## src/rtl/cq_viola_sysid_check_pkg.sv

```systemverilog
// cq_viola_sysid_check_pkg: shared FSM encoding, slave word addresses and timeout counter width
package cq_viola_sysid_check_pkg;
   typedef enum logic [2:0] {IDLE, REQ_ID, WAIT_ID, REQ_TS, WAIT_TS, FIN} state_e;
   localparam logic ADDR_ID = 1'b0;
   localparam logic ADDR_TS = 1'b1;
   localparam int TMO_W = 16;
endpackage

```

## src/rtl/cq_viola_sysid_check_if.sv

```systemverilog
// cq_viola_sysid_check_if: Avalon-MM read-only bus between the checker and the system-ID slave
interface cq_viola_sysid_check_if;
   logic        address;
   logic        read;
   logic        waitrequest;
   logic [31:0] readdata;
   logic        readdatavalid;
   modport master(output address, read, input waitrequest, readdata, readdatavalid);
   modport slave(input address, read, output waitrequest, readdata, readdatavalid);
endinterface

```

## src/rtl/cq_viola_sysid_check_tmo.sv

```systemverilog
// cq_viola_sysid_check_tmo: per-access timeout counter, reloaded at each request, flags LIMIT-1 reached
module cq_viola_sysid_check_tmo
   import cq_viola_sysid_check_pkg::*;
#(
   parameter int LIMIT = 1024
) (
   input  logic clock,
   input  logic reset_n,
   input  logic load,
   input  logic en,
   output logic expired
);
   logic [TMO_W-1:0] cnt_q, cnt_d;
   always_comb cnt_d = load ? '0 : en ? cnt_q + TMO_W'(1) : cnt_q;
   always_ff @(posedge clock or negedge reset_n)
      if (!reset_n) cnt_q <= '0;
      else cnt_q <= cnt_d;
   assign expired = cnt_q == TMO_W'(LIMIT - 1);
endmodule

```

## src/rtl/cq_viola_sysid_check.sv

```systemverilog
// cq_viola_sysid_check: reads system ID and build timestamp over Avalon-MM and reports whether both match
module cq_viola_sysid_check
   import cq_viola_sysid_check_pkg::*;
#(
   parameter logic [31:0] EXPECT_ID      = 32'hA0140807,
   parameter logic [31:0] EXPECT_TS      = 32'h53E612CC,
   parameter int          TIMEOUT_CYCLES = 1024,
   parameter bit          AUTO_START     = 1'b1
) (
   input  logic                  clock,
   input  logic                  reset_n,
   input  logic                  start,
   cq_viola_sysid_check_if.master avm,
   output logic                  busy,
   output logic                  done,
   output logic                  pass,
   output logic                  id_ok,
   output logic                  ts_ok,
   output logic                  timeout,
   output logic [31:0]           id_value,
   output logic [31:0]           ts_value
);
   state_e      state_q, state_d;
   logic        auto_q, auto_d, read_q, read_d, addr_q, addr_d, busy_q, busy_d, done_q, done_d;
   logic        pass_q, pass_d, id_ok_q, id_ok_d, ts_ok_q, ts_ok_d, tmo_q, tmo_d;
   logic [31:0] id_q, id_d, ts_q, ts_d;
   logic        load, en, expired;
   cq_viola_sysid_check_tmo #(.LIMIT(TIMEOUT_CYCLES)) u_tmo (
      .clock(clock), .reset_n(reset_n), .load(load), .en(en), .expired(expired)
   );
   always_comb begin
      state_d = state_q;
      auto_d  = auto_q;
      pass_d  = pass_q;
      id_ok_d = id_ok_q;
      ts_ok_d = ts_ok_q;
      tmo_d   = tmo_q;
      id_d    = id_q;
      ts_d    = ts_q;
      case (state_q)
         IDLE: if (start || auto_q) begin
            state_d = REQ_ID;
            auto_d  = 1'b0;
            pass_d  = 1'b0;
            id_ok_d = 1'b0;
            ts_ok_d = 1'b0;
            tmo_d   = 1'b0;
            id_d    = '0;
            ts_d    = '0;
         end
         REQ_ID, REQ_TS: begin
            if (expired) begin
               state_d = FIN;
               tmo_d   = 1'b1;
            end else if (!avm.waitrequest) state_d = (state_q == REQ_ID) ? WAIT_ID : WAIT_TS;
         end
         // data arriving on the expiry cycle still counts
         WAIT_ID: begin
            if (avm.readdatavalid) begin
               id_d    = avm.readdata;
               id_ok_d = avm.readdata == EXPECT_ID;
               state_d = REQ_TS;
            end else if (expired) begin
               state_d = FIN;
               tmo_d   = 1'b1;
            end
         end
         WAIT_TS: begin
            if (avm.readdatavalid) begin
               ts_d    = avm.readdata;
               ts_ok_d = avm.readdata == EXPECT_TS;
               state_d = FIN;
            end else if (expired) begin
               state_d = FIN;
               tmo_d   = 1'b1;
            end
         end
         default: state_d = IDLE;
      endcase
      done_d = state_d == FIN;
      if (done_d) pass_d = id_ok_d && ts_ok_d;
      busy_d = state_d != IDLE && state_d != FIN;
      read_d = state_d == REQ_ID || state_d == REQ_TS;
      addr_d = (state_d == REQ_TS) ? ADDR_TS : ADDR_ID;
      load   = read_d && state_d != state_q;
      en     = state_q != IDLE && state_q != FIN;
   end
   always_ff @(posedge clock or negedge reset_n)
      if (!reset_n) begin
         state_q <= IDLE;
         auto_q  <= AUTO_START;
         read_q  <= 1'b0;
         addr_q  <= ADDR_ID;
         busy_q  <= 1'b0;
         done_q  <= 1'b0;
         pass_q  <= 1'b0;
         id_ok_q <= 1'b0;
         ts_ok_q <= 1'b0;
         tmo_q   <= 1'b0;
         id_q    <= '0;
         ts_q    <= '0;
      end else begin
         state_q <= state_d;
         auto_q  <= auto_d;
         read_q  <= read_d;
         addr_q  <= addr_d;
         busy_q  <= busy_d;
         done_q  <= done_d;
         pass_q  <= pass_d;
         id_ok_q <= id_ok_d;
         ts_ok_q <= ts_ok_d;
         tmo_q   <= tmo_d;
         id_q    <= id_d;
         ts_q    <= ts_d;
      end
   assign avm.read    = read_q;
   assign avm.address = addr_q;
   assign busy        = busy_q;
   assign done        = done_q;
   assign pass        = pass_q;
   assign id_ok       = id_ok_q;
   assign ts_ok       = ts_ok_q;
   assign timeout     = tmo_q;
   assign id_value    = id_q;
   assign ts_value    = ts_q;
endmodule

```

## src/flat_wrapper.sv

```systemverilog
// flat-port wrapper written by rule: the top's interface ports become plain ports
module cq_viola_sysid_check_flat import cq_viola_sysid_check_pkg::*;
#(
   parameter logic [31:0] EXPECT_ID      = 32'hA0140807,
   parameter logic [31:0] EXPECT_TS      = 32'h53E612CC,
   parameter int          TIMEOUT_CYCLES = 1024,
   parameter bit          AUTO_START     = 1'b1
)
  (clock, reset_n, start, busy, done, pass, id_ok, ts_ok, timeout, id_value, ts_value, avm_address, avm_read, avm_waitrequest, avm_readdata, avm_readdatavalid);
  cq_viola_sysid_check_if avm_i ();
  input  logic clock;
  input  logic reset_n;
  input  logic start;
  output logic busy;
  output logic done;
  output logic pass;
  output logic id_ok;
  output logic ts_ok;
  output logic timeout;
  output logic [31:0] id_value;
  output logic [31:0] ts_value;
  output wire logic [$bits(avm_i.address)-1:0] avm_address;
  output wire logic [$bits(avm_i.read)-1:0] avm_read;
  input wire logic [$bits(avm_i.waitrequest)-1:0] avm_waitrequest;
  input wire logic [$bits(avm_i.readdata)-1:0] avm_readdata;
  input wire logic [$bits(avm_i.readdatavalid)-1:0] avm_readdatavalid;
  assign avm_address = avm_i.address;
  assign avm_read = avm_i.read;
  assign avm_i.waitrequest = avm_waitrequest;
  assign avm_i.readdata = avm_readdata;
  assign avm_i.readdatavalid = avm_readdatavalid;
  cq_viola_sysid_check #(.EXPECT_ID(EXPECT_ID), .EXPECT_TS(EXPECT_TS), .TIMEOUT_CYCLES(TIMEOUT_CYCLES), .AUTO_START(AUTO_START)) u_core (.clock(clock), .reset_n(reset_n), .start(start), .avm(avm_i), .busy(busy), .done(done), .pass(pass), .id_ok(id_ok), .ts_ok(ts_ok), .timeout(timeout), .id_value(id_value), .ts_value(ts_value));
endmodule
```

## config.mk

```make
export PLATFORM = asap7
export DESIGN_NAME = cq_viola_sysid_check_flat
export DESIGN_NICKNAME = d
export VERILOG_FILES = /design/src/rtl/cq_viola_sysid_check_pkg.sv /design/src/rtl/cq_viola_sysid_check_if.sv /design/src/rtl/cq_viola_sysid_check_tmo.sv /design/src/rtl/cq_viola_sysid_check.sv /design/src/flat_wrapper.sv
export SDC_FILE = /design/constraint.sdc
export NUM_CORES = 1
export LEC_CHECK = 0
export ABC_AREA = 1
export BUFFER_PORTS_ARGS = -buffer_cell BUFx2_ASAP7_75t_R
export CORE_MARGIN = 2.5
export CORE_UTILIZATION = 25
export CORNER = TC
export DETAILED_ROUTE_END_ITERATION = 12
export GPL_TIMING_DRIVEN = 0
export PLACE_DENSITY = 0.55
export SYNTH_ARGS = -nofsm -noshare
export SYNTH_HDL_FRONTEND = slang
export SYNTH_SLANG_ARGS = --single-unit
export TNS_END_PERCENT = 30
```

## constraint.sdc

```tcl
# times in ps, capacitances in fF
create_clock -name clock -period 365 [get_ports clock]
set_clock_uncertainty 5 [all_clocks]
set_input_delay 54.75 -clock clock [delete_from_list [all_inputs] [get_ports clock]]
set_output_delay 54.75 -clock clock [all_outputs]
set_load 3 [all_outputs]
```

* Word level (Yosys, flattened, before mapping)
Cells that the tools add are included.
** Word-level totals
- Bits in registers :: 92
- Output and inout port bits :: 72
- Word-level logic and storage cells :: 80
** Operators by class
- $add $sub $neg :: 1
- Equal/unequal tests :: 17
- Muxes and demuxes :: 27
- Reduce and logical (&&, ||, !) cells :: 22
** Operators by type and width (count)
- case mux 32 bit (2 select lines) :: 2
- two-way mux 32 bit :: 2
- == test 32 x 31 -> 1 bit, second input constant :: 1
- == test 32 bit, second input constant :: 1
- two-way mux 16 bit :: 2
- two-way mux 3 bit :: 7
- adder 16 x 1 -> 16 bit, second input constant :: 1
- == test 16 x 10 -> 1 bit, second input constant :: 1
- case mux 3 bit (4 select lines) :: 1
- two-way mux 1 bit :: 10
- nonzero test 2 bit :: 5
- == test 3 x 2 -> 1 bit, second input constant :: 3
- AND reduction 3 bit :: 3
- nonzero test 3 bit :: 3
- == test 3 x 1 -> 1 bit, second input constant :: 2
- == test 3 bit, second input constant :: 2
- inequality test 2 bit, second input constant :: 3
- inequality test 3 bit, second input constant :: 2
- logical AND 1 bit :: 4
- case mux 1 bit (2 select lines) :: 2
- AND reduction 2 bit :: 2
- OR reduction 2 bit :: 2
- zero test 3 bit :: 1
- inequality test 3 bit :: 1
- other kinds (3) :: 4

* Logic depth before layout (Yosys ltp)
Gate-level depths: netlist of run 1.
- Depth in word-level cells :: 9
- Mapped depth :: 10

* By module
Synthesis of run 1 repeated with hierarchy kept, for this count alone.
** Unflattened totals
- Cells, all modules :: 456
- Area, all modules :: 68.788 µm²
** By module, submodules not included
- cq_viola_sysid_check :: instances 1, cells each 346, area an instance 53.261 µm²
- cq_viola_sysid_check_tmo :: instances 1, cells each 110, area an instance 15.528 µm²

* Least setup slack after synthesis of run 1
No wires, ideal clock.
- Path type :: register -> register
- From :: register u_core.state_q[2]
- To :: register u_core.u_tmo.cnt_q[15]
- Data arrival time :: 255.5 ps
- Data required time :: 338.8 ps
- Slack :: 83.4 ps
- Cell stages (with the launch flop) :: 8
- Period minus slack after synthesis :: 281.6 ps
- Cell sequence :: DFFASRHQNx1 INVx2 AND3x1 NOR2x2 NAND3x1 NOR2x1 AND3x1 NOR2x1
** Between the ends
- Cells in the longest elaborated chain, start to end :: 9
** Ends and longest elaborated chain
- from (decl) :: line cq_viola_sysid_check.sv:23 : state_e state_q, state_d;
- from (signal assigned) :: line cq_viola_sysid_check.sv:103 : state_q <= state_d;
- == test 3 x 1 -> 1 bit :: line cq_viola_sysid_check.sv:40, cq_viola_sysid_check.sv:55
- two-way mux 3 bit (2 in a row) :: line cq_viola_sysid_check.sv:55 : end else if (!avm.waitrequest) state_d = (state_q == REQ_ID) ? WAIT_ID : WAIT_TS;
- two-way mux 3 bit :: line cq_viola_sysid_check.sv:52 : if (expired) begin
- case mux 3 bit (4 select lines) :: line cq_viola_sysid_check.sv:40 : case (state_q)
- == test 3 x 1 -> 1 bit / == test 3 x 2 -> 1 bit (equally long branches) :: line cq_viola_sysid_check.sv:83 : read_d = state_d == REQ_ID || state_d == REQ_TS;
- logical OR 1 bit :: line cq_viola_sysid_check.sv:83
- logical AND 1 bit :: line cq_viola_sysid_check.sv:85 : load = read_d && state_d != state_q;
- two-way mux 16 bit / nonzero test 2 bit (equally long branches)
- to (signal assigned) :: line cq_viola_sysid_check_tmo.sv:17 : else cnt_q <= cnt_d;
- to (decl) :: line cq_viola_sysid_check_tmo.sv:13 : logic [TMO_W-1:0] cnt_q, cnt_d;
Parallel ways exist; a longest one is shown, timed or not.
A chain may end at the register's enable or synchronous reset.

* Final worst setup path of run 1
- From :: register u_core.state_q[2]
- To :: register u_core.ts_q[5], in the netlist u_core.ts_value[5]
** Between the ends
- Cells in the longest elaborated chain, start to end :: 3
** Ends and longest elaborated chain
- == test 3 bit / zero test 3 bit (equally long branches) :: line cq_viola_sysid_check.sv:40
- inequality test 2 bit (no source line), or another cell as far along
- AND reduction 3 bit (no source line)
- to (signal assigned) :: line cq_viola_sysid_check.sv:114 : ts_q <= ts_d;
- to (decl) :: line cq_viola_sysid_check.sv:26 : logic [31:0] id_q, id_d, ts_q, ts_d;
Parallel ways exist; a longest one is shown, timed or not.

==> metrics.txt, run 1 <==
Final Hold Viols 0; CP Cell Sequence INVx2 > OR3x2 > INVx3 > NOR2x2 > INVx4 > BUFx6f > AND3x1 > AO21x2; WHS 15.6 ps; WL M4 157 um; vias in the first global route 4,537; switching share of total power 43.1%; CTS tree built; largest net degree at the start of global routing 35; synthesized instance count 495; Simple-Gate Fraction of Synth Area 25.1%; initial core utilization 25.7%; most frequent cells in the layout BUFx2 (122), INVx1 (93), DFFASRHQNx1 (92), TIEHIx1 (92), AND3x1 (77); clock slew at reported path FFs 28 ps; Worst Path Required 409 ps; critical path launch point type flip-flop; maxcap violations 0; R2R depth 8; Slew headroom 58.4%; DR WL/cell 2.21 um; CTS buffer count 9; Cell Area, Synth 68.8 um^2; syn avg cell area 0.139 um^2; wire length on M2 759 um; post_cts resized 0; total setup buffers inserted after CTS 0; final setup vio count 0; Routed M3 length 800 um; FMAX 3140 MHz; Antenna diodes 0; DRC 0; RSZ-0062 raised after global routing no; Crit Path Max Fanout 10; Hold Crit Class in2reg; Die W 21.6 um; Port Buffers 108; Critical Path AT 362 ps; DRT Pass-1 Iters 5; crit path kind reg2reg; 1st-iter DRT viols 69; reg-to-reg endpoint u_core.ts_value[5]$_DFFE_PN0P_; FP Rows 60; via count 4,981; power density cells 14,000 mW/mm^2; Critical Path Sink Type flip-flop; GRT Total Usage 4.72%; total wire length 1850 um; clk buf depth 2; root buffer cell BUFx4; register share of total power 31.9%; post-synthesis adder-cell area fraction 0%; period utilization 87.1%; Nets 746; I/O pin total 109; worst-skew pair later-pin latency 67 ps; antenna-violating nets left 0; CP max stage cell DFFASRHQNx1; HPWL Detailed 1480 um; clk sink count 92; cell family with the largest share of critical-path delay simple AND/OR/NAND/NOR gates; grt total ovfl 0; Die Span Y 21.6 um; die area 466 um^2; combinational power share 53.4%; placed insts 816; Via-to-Cell Ratio 5.98; Clock power frac 14.7%; P_leak 64.1 nW; Worst Hold Endpoint u_core.id_value[15]$_DFFE_PN0P_; Slew @ Worst Pin 133 ps; r2r setup slk 47 ps; FF-to-FF Start u_core.state_q[2]$_DFF_PN0_; H-tree Lvls 3; # fillers 1,387; Cell variety after synth 32; largest family of logic cells by synthesized area simple AND/OR/NAND/NOR gates; XOR/XNOR Fraction of Synth Area 0%; Worst IR Drop VDD 4.48 mV; Slew Viols, Final 0; share of post-route cells with drive strength above 1 31.7%; status completed; warnings from Yosys 1; Layout area overhead 26.0%; first-pass GRT wire length 2670 um; register area share after synthesis 50.7%; Worst Path Buf+Inv 4; P_int 0.692 mW; switching pwr 0.524 mW; Hold Path Cell Cnt 3; Hold Startpoint avm_readdata[15]; complex-gate fraction of the synthesized area 13.8%; Final GP Congestion 0.520; CP peak stage delay 81 ps; core area 268 um^2; setup TNS 0 ps; cts hold-fix bufs 1; Yosys reg bits 92; Post-Layout Cell Count 833; most common cell after layout, fill and taps aside BUFx2; Final min period 318 ps
through the flow:
step	power, mW	instance area (um^2)	setup slack [ps]	util (%)
finish	1.22	86.6	46.9	32.4
global route	1.28	86.6	38.8	32.4
CTS	1.24	86.5	47.9	32.3
detailed placement	1.06	84.8	56.3	31.7
global placement	1.06	84.1	56.7	31.4
floorplan	0.874	72.7	83.4	-
power groups by stage:
stage	clock (mW)	combinational [mW]	sequential [mW]
final	0.179	0.650	0.388
after global routing	0.192	0.692	0.392
after CTS	0.184	0.665	0.388
after detailed placement	0	0.663	0.397
after global placement	0	0.660	0.396
after floorplan	0	0.481	0.394
layout make-up:
type,instances,area (um^2),share of cell area [%]
flip-flops and latches,92,34.9,40.3
multi-input cells,279,26.8,30.9
repair buffers,112,8.68,10.0
inverters,101,4.67,5.39
tie cells,92,4.02,4.65
well taps,120,3.50,4.04
plain buffers,22,2.38,2.74
clock buffers,12,1.47,1.70
clock inverters,3,0.233,0.269
worst reg2reg max path, delay by kind of cell, from the launching register on:
kind | cells | stage delay, ps
DFF | 1 | 81
and+or+nand+nor | 3 | 105
AOI/OAI and AO/OA | 1 | 17
buffers and inverters | 4 | 92
synth_stat cells:
| cell type | instances | area [um^2] |
|---|---|---|
| INVx1 | 93 | 4.07 |
| DFFASRHQNx1 | 92 | 34.9 |
| AND3x1 | 77 | 6.74 |
| NOR2x1 | 41 | 3.59 |
| AO21x2 | 37 | 3.78 |
| AO21x1 | 31 | 2.71 |
| NAND2x1 | 23 | 2.01 |
| AND2x2 | 15 | 1.31 |
| BUFx2 | 13 | 0.948 |
| OAI21x1 | 11 | 1.28 |
| BUFx6f | 8 | 1.17 |
| AOI21x1 | 7 | 0.816 |
| AND4x1 | 5 | 0.510 |
| INVx2 | 5 | 0.292 |
| OR3x1 | 5 | 0.437 |
| NOR2x2 | 4 | 0.583 |
| OA21x2 | 4 | 0.408 |
| OR2x2 | 4 | 0.350 |
| NAND2x2 | 3 | 0.437 |
| NAND3x1 | 3 | 0.481 |
| NOR3x1 | 3 | 0.481 |
| AND2x4 | 1 | 0.146 |
| AOI211x1 | 1 | 0.175 |
| AOI221x1 | 1 | 0.204 |
| BUFx12f | 1 | 0.262 |
| INVx3 | 1 | 0.0729 |
| INVx4 | 1 | 0.0875 |
| INVx8 | 1 | 0.146 |
| OAI22x1 | 1 | 0.146 |
| OR3x2 | 1 | 0.102 |
| OR4x1 | 1 | 0.102 |
| TIEHIx1 | 1 | 0.0437 |
kinds of logic (layout without fill, tap and decap cells):
logic type             count (synthesis)  in the layout
AO/OA/AOI/OAI                         93             93
AND/OR/NAND/NOR                      186            186
other                                  1             92
flip-flops                            92             92
buffers and inverters                123            250
how the worst max path moves through the flow:
| stage | slack (ps) | endpoint | cells past startpoint | startpoint |
|---|---|---|---|---|
| after floorplan | 83 | u_core.u_tmo.cnt_q[15]$_DFFE_PN0P_ | 7 | u_core.state_q[2]$_DFF_PN0_ |
| after global placement | 57 | u_core.ts_value[5]$_DFFE_PN0P_ | 8 | u_core.state_q[2]$_DFF_PN0_ |
| after detailed placement | 56 | u_core.ts_value[6]$_DFFE_PN0P_ | 8 | u_core.state_q[2]$_DFF_PN0_ |
| after CTS | 48 | u_core.ts_value[2]$_DFFE_PN0P_ | 8 | u_core.state_q[2]$_DFF_PN0_ |
| after global routing | 39 | u_core.ts_value[1]$_DFFE_PN0P_ | 8 | u_core.state_q[2]$_DFF_PN0_ |
| final | 47 | u_core.ts_value[5]$_DFFE_PN0P_ | 8 | u_core.state_q[2]$_DFF_PN0_ |
routing by layer:
layer  part of all wire (%)  track usage, %  up-vias
M7                        0               0        -
M6                        0               0        0
M5                      6.9            2.35        0
M3                       43            8.51      256
M1                        -               -     1897
M4                      8.5            1.46       71
M2                       41            10.9     2757
registers in the layout, indices dropped and copies added, names as in the netlist:
signal	cells
u_core.done	1
u_core.pass	1
u_core.avm.address	1
u_core.timeout	1
u_core.ts_value	32
u_core.state_q	3
u_core.avm.read	1
u_core.id_value	32
u_core.busy	1
u_core.auto_q	1
u_core.ts_ok	1
u_core.u_tmo.cnt_q	16
u_core.id_ok	1
Note: power is estimated with default switching activity, not from simulation.
==> inputs of run 2 (changes only) <==
Settings changed: BUFFER_PORTS_ARGS -buffer_cell BUFx2_ASAP7_75t_R to unset, DONT_BUFFER_PORTS set to 1, PLACE_DENSITY 0.55 to 0.52.
Clock period 365 ps to 368 ps, I/O delays scaled along.
==> run 2 against run 1 <==
Net effect: first-iteration DRC count grew 29%; sequential share of layout area grew 3.0 points; wire length grew 5.5%; cell area shrank 6.9%; critical endpoint is now u_core.ts_value[0]$_DFFE_PN0P_; largest cell class unchanged.
==> metrics.txt, run 2 (synthesis results as in run 1) <==
status completed; die area 466 um^2; Via-to-Cell Ratio 6.28; Crit Path Max Fanout 10; Worst Path Buf+Inv 4; 1st-iter DRT viols 89; most frequent cells in the layout INVx1 (93), DFFASRHQNx1 (92), TIEHIx1 (92); H-tree Lvls 3; critical path launch point type flip-flop; clk buf depth 2; R2R depth 8; power density cells 14,000 mW/mm^2; reg-to-reg endpoint u_core.ts_value[0]$_DFFE_PN0P_; CP peak stage delay 80 ps; Antenna diodes 0; clock slew at reported path FFs 26 ps; Setup WS post-layout 51.4 ps; DRC 0; r2r setup slk 51 ps; period utilization 86.0%; Die W 21.6 um; crit path from u_core.state_q[2]$_DFF_PN0_; DR WL/cell 2.58 um; I/O pin total 109; Worst IR Drop VDD 3.90 mV; total setup buffers inserted after CTS 0; pre-CTS setup slack 55.6 ps; CP max stage cell DFFASRHQNx1; Layout area overhead 17.3%; Final min period 317 ps; vias in the first global route 4,250; HPWL Detailed 1430 um; initial core utilization 25.7%; Final Hold Viols 0; crit path kind reg2reg; WHS 7.09 ps; Nets 668; P_leak 54.7 nW; Post-Layout Cell Count 755; grt total ovfl 0; Worst Path Required 411 ps; FMAX 3160 MHz; GRT Total Usage 4.98%; placed insts 706; root buffer cell BUFx4; RSZ-0062 raised after global routing no; FP Rows 60; FF-to-FF Start u_core.state_q[2]$_DFF_PN0_; cell family with the largest share of critical-path delay simple AND/OR/NAND/NOR gates; Critical Path AT 360 ps; Die Span Y 21.6 um; first-pass GRT wire length 2730 um; Slew Viols, Final 0; total wire length 1950 um; Port Buffers 0; final setup vio count 0; share of post-route cells with drive strength above 1 23.3%; DRT Pass-1 Iters 4; post-route cell area 80.6 um^2; maxcap violations 0; Hold Crit Class in2async; Slew headroom 38.7%; worst setup path end u_core.ts_value[0]$_DFFE_PN0P_; via count 4,739; CP Cell Sequence INVx2 > OR3x2 > INVx3 > NOR2x2 > INVx4 > BUFx6f > AND3x1 > AO21x2; Area after DPL 76.2 um^2; core area 268 um^2; Levels on crit path 8; Slew @ Worst Pin 196 ps; CTS buffer count 9; antenna-violating nets left 0; largest net degree at the start of global routing 93; most common cell after layout, fill and taps aside INVx1; clk sink count 92; CTS tree built; Critical Path Sink Type flip-flop; worst-skew pair later-pin latency 66 ps; setup TNS 0 ps; Final GP Congestion 0.524
## run 2: report_power, final
group          switching, mW  internal [mW]  leakage (nW)
Clock                 0.0966         0.0902          2.30
Sequential            0.0309          0.354          13.6
Combinational          0.368          0.189          38.8
## run 2: through the flow
step | total power [mW] | util [%]
2_1_floorplan | 0.867 | -
3_3_place_gp | 0.947 | 28.5
3_5_place_dp | 0.948 | 28.5
4_1_cts | 1.15 | 30.1
5_1_grt | 1.18 | 30.1
6_report | 1.13 | 30.1
## run 2: timing repair
| action | in CTS | in global routing |
|---|---|---|
| endpoints found under the setup margin | 0 | 0 |
| endpoints found under the hold margin | 155 | 0 |
| hold buffers | 34 | 0 |
## run 2: metal layers
layer  routed length (um)  up-vias  part of all wire [%]  track usage, %
M7                      0        -                     0               0
M6                      0        0                     0               0
M5                     96        2                   4.9            1.90
M4                    230       77                    12            2.62
M3                    879      265                    45            9.41
M2                    740     2654                    38            10.6
M1                      -     1741                     -               -
## run 2: worst min path at each step
stage               slack [ps]               from                           end
floorplan                   24            reset_n     u_core.auto_q$_DFFE_PN1P_
global placement            36            reset_n  u_core.avm.address$_DFF_PN0_
detailed placement          36            reset_n  u_core.avm.address$_DFF_PN0_
CTS                          4  avm_readdatavalid   u_core.state_q[1]$_DFF_PN0_
global route                 3  avm_readdatavalid   u_core.state_q[1]$_DFF_PN0_
finish                       7            reset_n  u_core.avm.address$_DFF_PN0_
## run 2: final cells by class
| class | count | area (um^2) |
|---|---|---|
| Fill cell | 1320 | 187 |
| Clock buffer | 15 | 1.82 |
| Sequential cell | 92 | 34.9 |
| Timing Repair Buffer | 34 | 2.58 |
| Tap cell | 120 | 3.50 |
| Buffer | 22 | 2.38 |
| Inverter | 101 | 4.67 |
| Multi-Input combinational cell | 279 | 26.8 |
| Tie cell | 92 | 4.02 |
==> inputs of run 3 (changes only) <==
Settings changed: PLACE_DENSITY 0.52 to unset.
Clock period 368 ps to 300 ps, I/O delays scaled along.
==> run 3 against run 2 <==
Net effect: the run now ends with negative setup slack unresolved; first-iteration DRC count decreased by 43%; sequential share of layout area shrank 1.6 points; setup slack got worse by 51 ps; fmax up 5.5%; wire length rose by 1.9%; combinational power increased by 33%; via count rose by 5.7%; critical path depth increased by 2; power increased by 26%; flip-flop and latch count did not move; cell area is 3.8% higher; clock power is 15% higher; largest power group unchanged.
==> metrics.txt, run 3 (synthesis results as in run 1) <==
status finished, violations left; failing checks negative setup slack; CP dominant cell by count BUFx6f; initial core utilization 25.7%; Via-to-Cell Ratio 6.35; CP max stage cell DFFASRHQNx1; GR Layer Usage M4 2.42%; Routed M3 length 939 um; Final GP Congestion 0.516; 1st-iter DRT viols 51; CTS tree built; Die W 21.6 um; Die Span Y 21.6 um; Final min period 300 ps; DR WL/cell 2.51 um; vias in the first global route 4,282; Nets 701; DRT Pass-1 Iters 2; Hold Crit Class in2reg; critical path launch point type flip-flop; root buffer cell BUFx4; GR Layer Usage M3 9.91%; CTS buffer count 9; most frequent cells in the layout INVx1 (93), DFFASRHQNx1 (92), TIEHIx1 (92); Antenna diodes 0; Setup WS post-layout -0.123 ps; WHS 1.49 ps; final setup vio count 2; P_leak 58.7 nW; Port Buffers 0; wire length on M2 701 um; CP peak stage delay 64 ps; die area 466 um^2; GRT Total Usage 5.02%; pre-CTS setup slack -9.25 ps; FP Rows 60; crit path kind reg2reg; Crit Path Max Fanout 10; placed insts 706; share of post-route cells with drive strength above 1 27.5%; FF-to-FF Start u_core.state_q[1]$_DFF_PN0_; RSZ-0062 raised after global routing yes; Slew @ Worst Pin 215 ps; Area after DPL 76.2 um^2; setup TNS -0.132 ps; H-tree Lvls 3; maxcap violations 0; most common cell after layout, fill and taps aside INVx1; WL M4 243 um; M2 Usage GRT 10.4%; Post-Layout Cell Count 789; DRC 0; clk sink count 92; CP Cell Sequence BUFx6f > INVx3 > AND3x1 > BUFx6f > NAND2x2 > AND2x6 > INVx8 > BUFx6f > AND3x1 > AO21x2; Power Total 1.43 mW; Critical Path Sink Type flip-flop; Slew Viols, Final 0; Hold Startpoint avm_waitrequest; grt total ovfl 0; post-route cell area 83.7 um^2; Worst Path Required 346 ps; FMAX 3330 MHz; antenna-violating nets left 0; total wire length 1980 um; largest net degree at the start of global routing 93; Layout area overhead 21.7%; clk buf depth 2; Final Hold Viols 0; fin util 31.3%; Worst IR Drop VDD 6.21 mV; I/O pin total 109; first-pass GRT wire length 2770 um; core area 268 um^2; power density cells 17,000 mW/mm^2; worst-skew pair later-pin latency 67 ps; clock slew at reported path FFs 29 ps; Slew headroom 32.9%; GR peak layer M2; r2r setup slk -0.1 ps; period utilization 100%; crit path from u_core.state_q[1]$_DFF_PN0_; via count 5,011; HPWL Detailed 1420 um; Critical Path AT 346 ps
run 3: cell types whose count changed in the layout (fill, tap and decap cells not counted), sizes merged:
cell,delta
BUF,+28
INV,+5
CKINVDC,+1
run 3: worst max-delay path: cells and delay by family, from the launching register on:
kind	cells	cell delay, ps
flops	1	64
compound gates	1	17
buf+inv	5	96
simple gates	4	93
run 3: final timing paths:
| kind | endpoint | cells past startpoint |
|---|---|---|
| max | u_core.id_value[27]$_DFFE_PN0P_ | 10 |
| min | u_core.state_q[1]$_DFF_PN0_ | 3 |
| max reg2reg | u_core.id_value[27]$_DFFE_PN0P_ | 10 |
| min reg2reg | u_core.timeout$_DFFE_PN0P_ | 1 |
| max in group asynchronous | u_core.u_tmo.cnt_q[5]$_DFFE_PN0P_ | 3 |
| min in group asynchronous | u_core.avm.read$_DFF_PN0_ | 3 |
run 3: report_power, final:
group          total [mW]  internal [mW]  leakage (nW)  switching, mW
combinational       0.741          0.270          43.1          0.471
sequential          0.471          0.434          13.6         0.0368
clock               0.215         0.0791          2.04          0.136
total                1.43          0.783          58.7          0.643
run 3: layer usage:
| metal | vias to the layer above | part of all wire, % |
|---|---|---|
| M7 | - | 0 |
| M6 | 0 | 0 |
| M5 | 0 | 5.0 |
| M4 | 76 | 12 |
| M3 | 342 | 47 |
| M2 | 2785 | 35 |
| M1 | 1808 | - |
run 3: final cells by class:
type | count | area, um^2
Clock buffer | 10 | 1.12
Buffer | 22 | 2.38
Sequential cell | 92 | 34.9
Tie cell | 92 | 4.02
Fill cell | 1253 | 184
Tap cell | 120 | 3.50
Timing Repair Buffer | 67 | 5.29
Multi-Input combinational cell | 279 | 27.1
Inverter | 101 | 4.68
Clock inverter | 6 | 0.758
run 3: repair_timing:
item	4_1_cts	5_1_grt
pin swaps	1	4
setup buffers	3	12
setup endpoints to repair	58	61
hold buffers	42	8
gates cloned	0	2
hold endpoints to repair	162	16
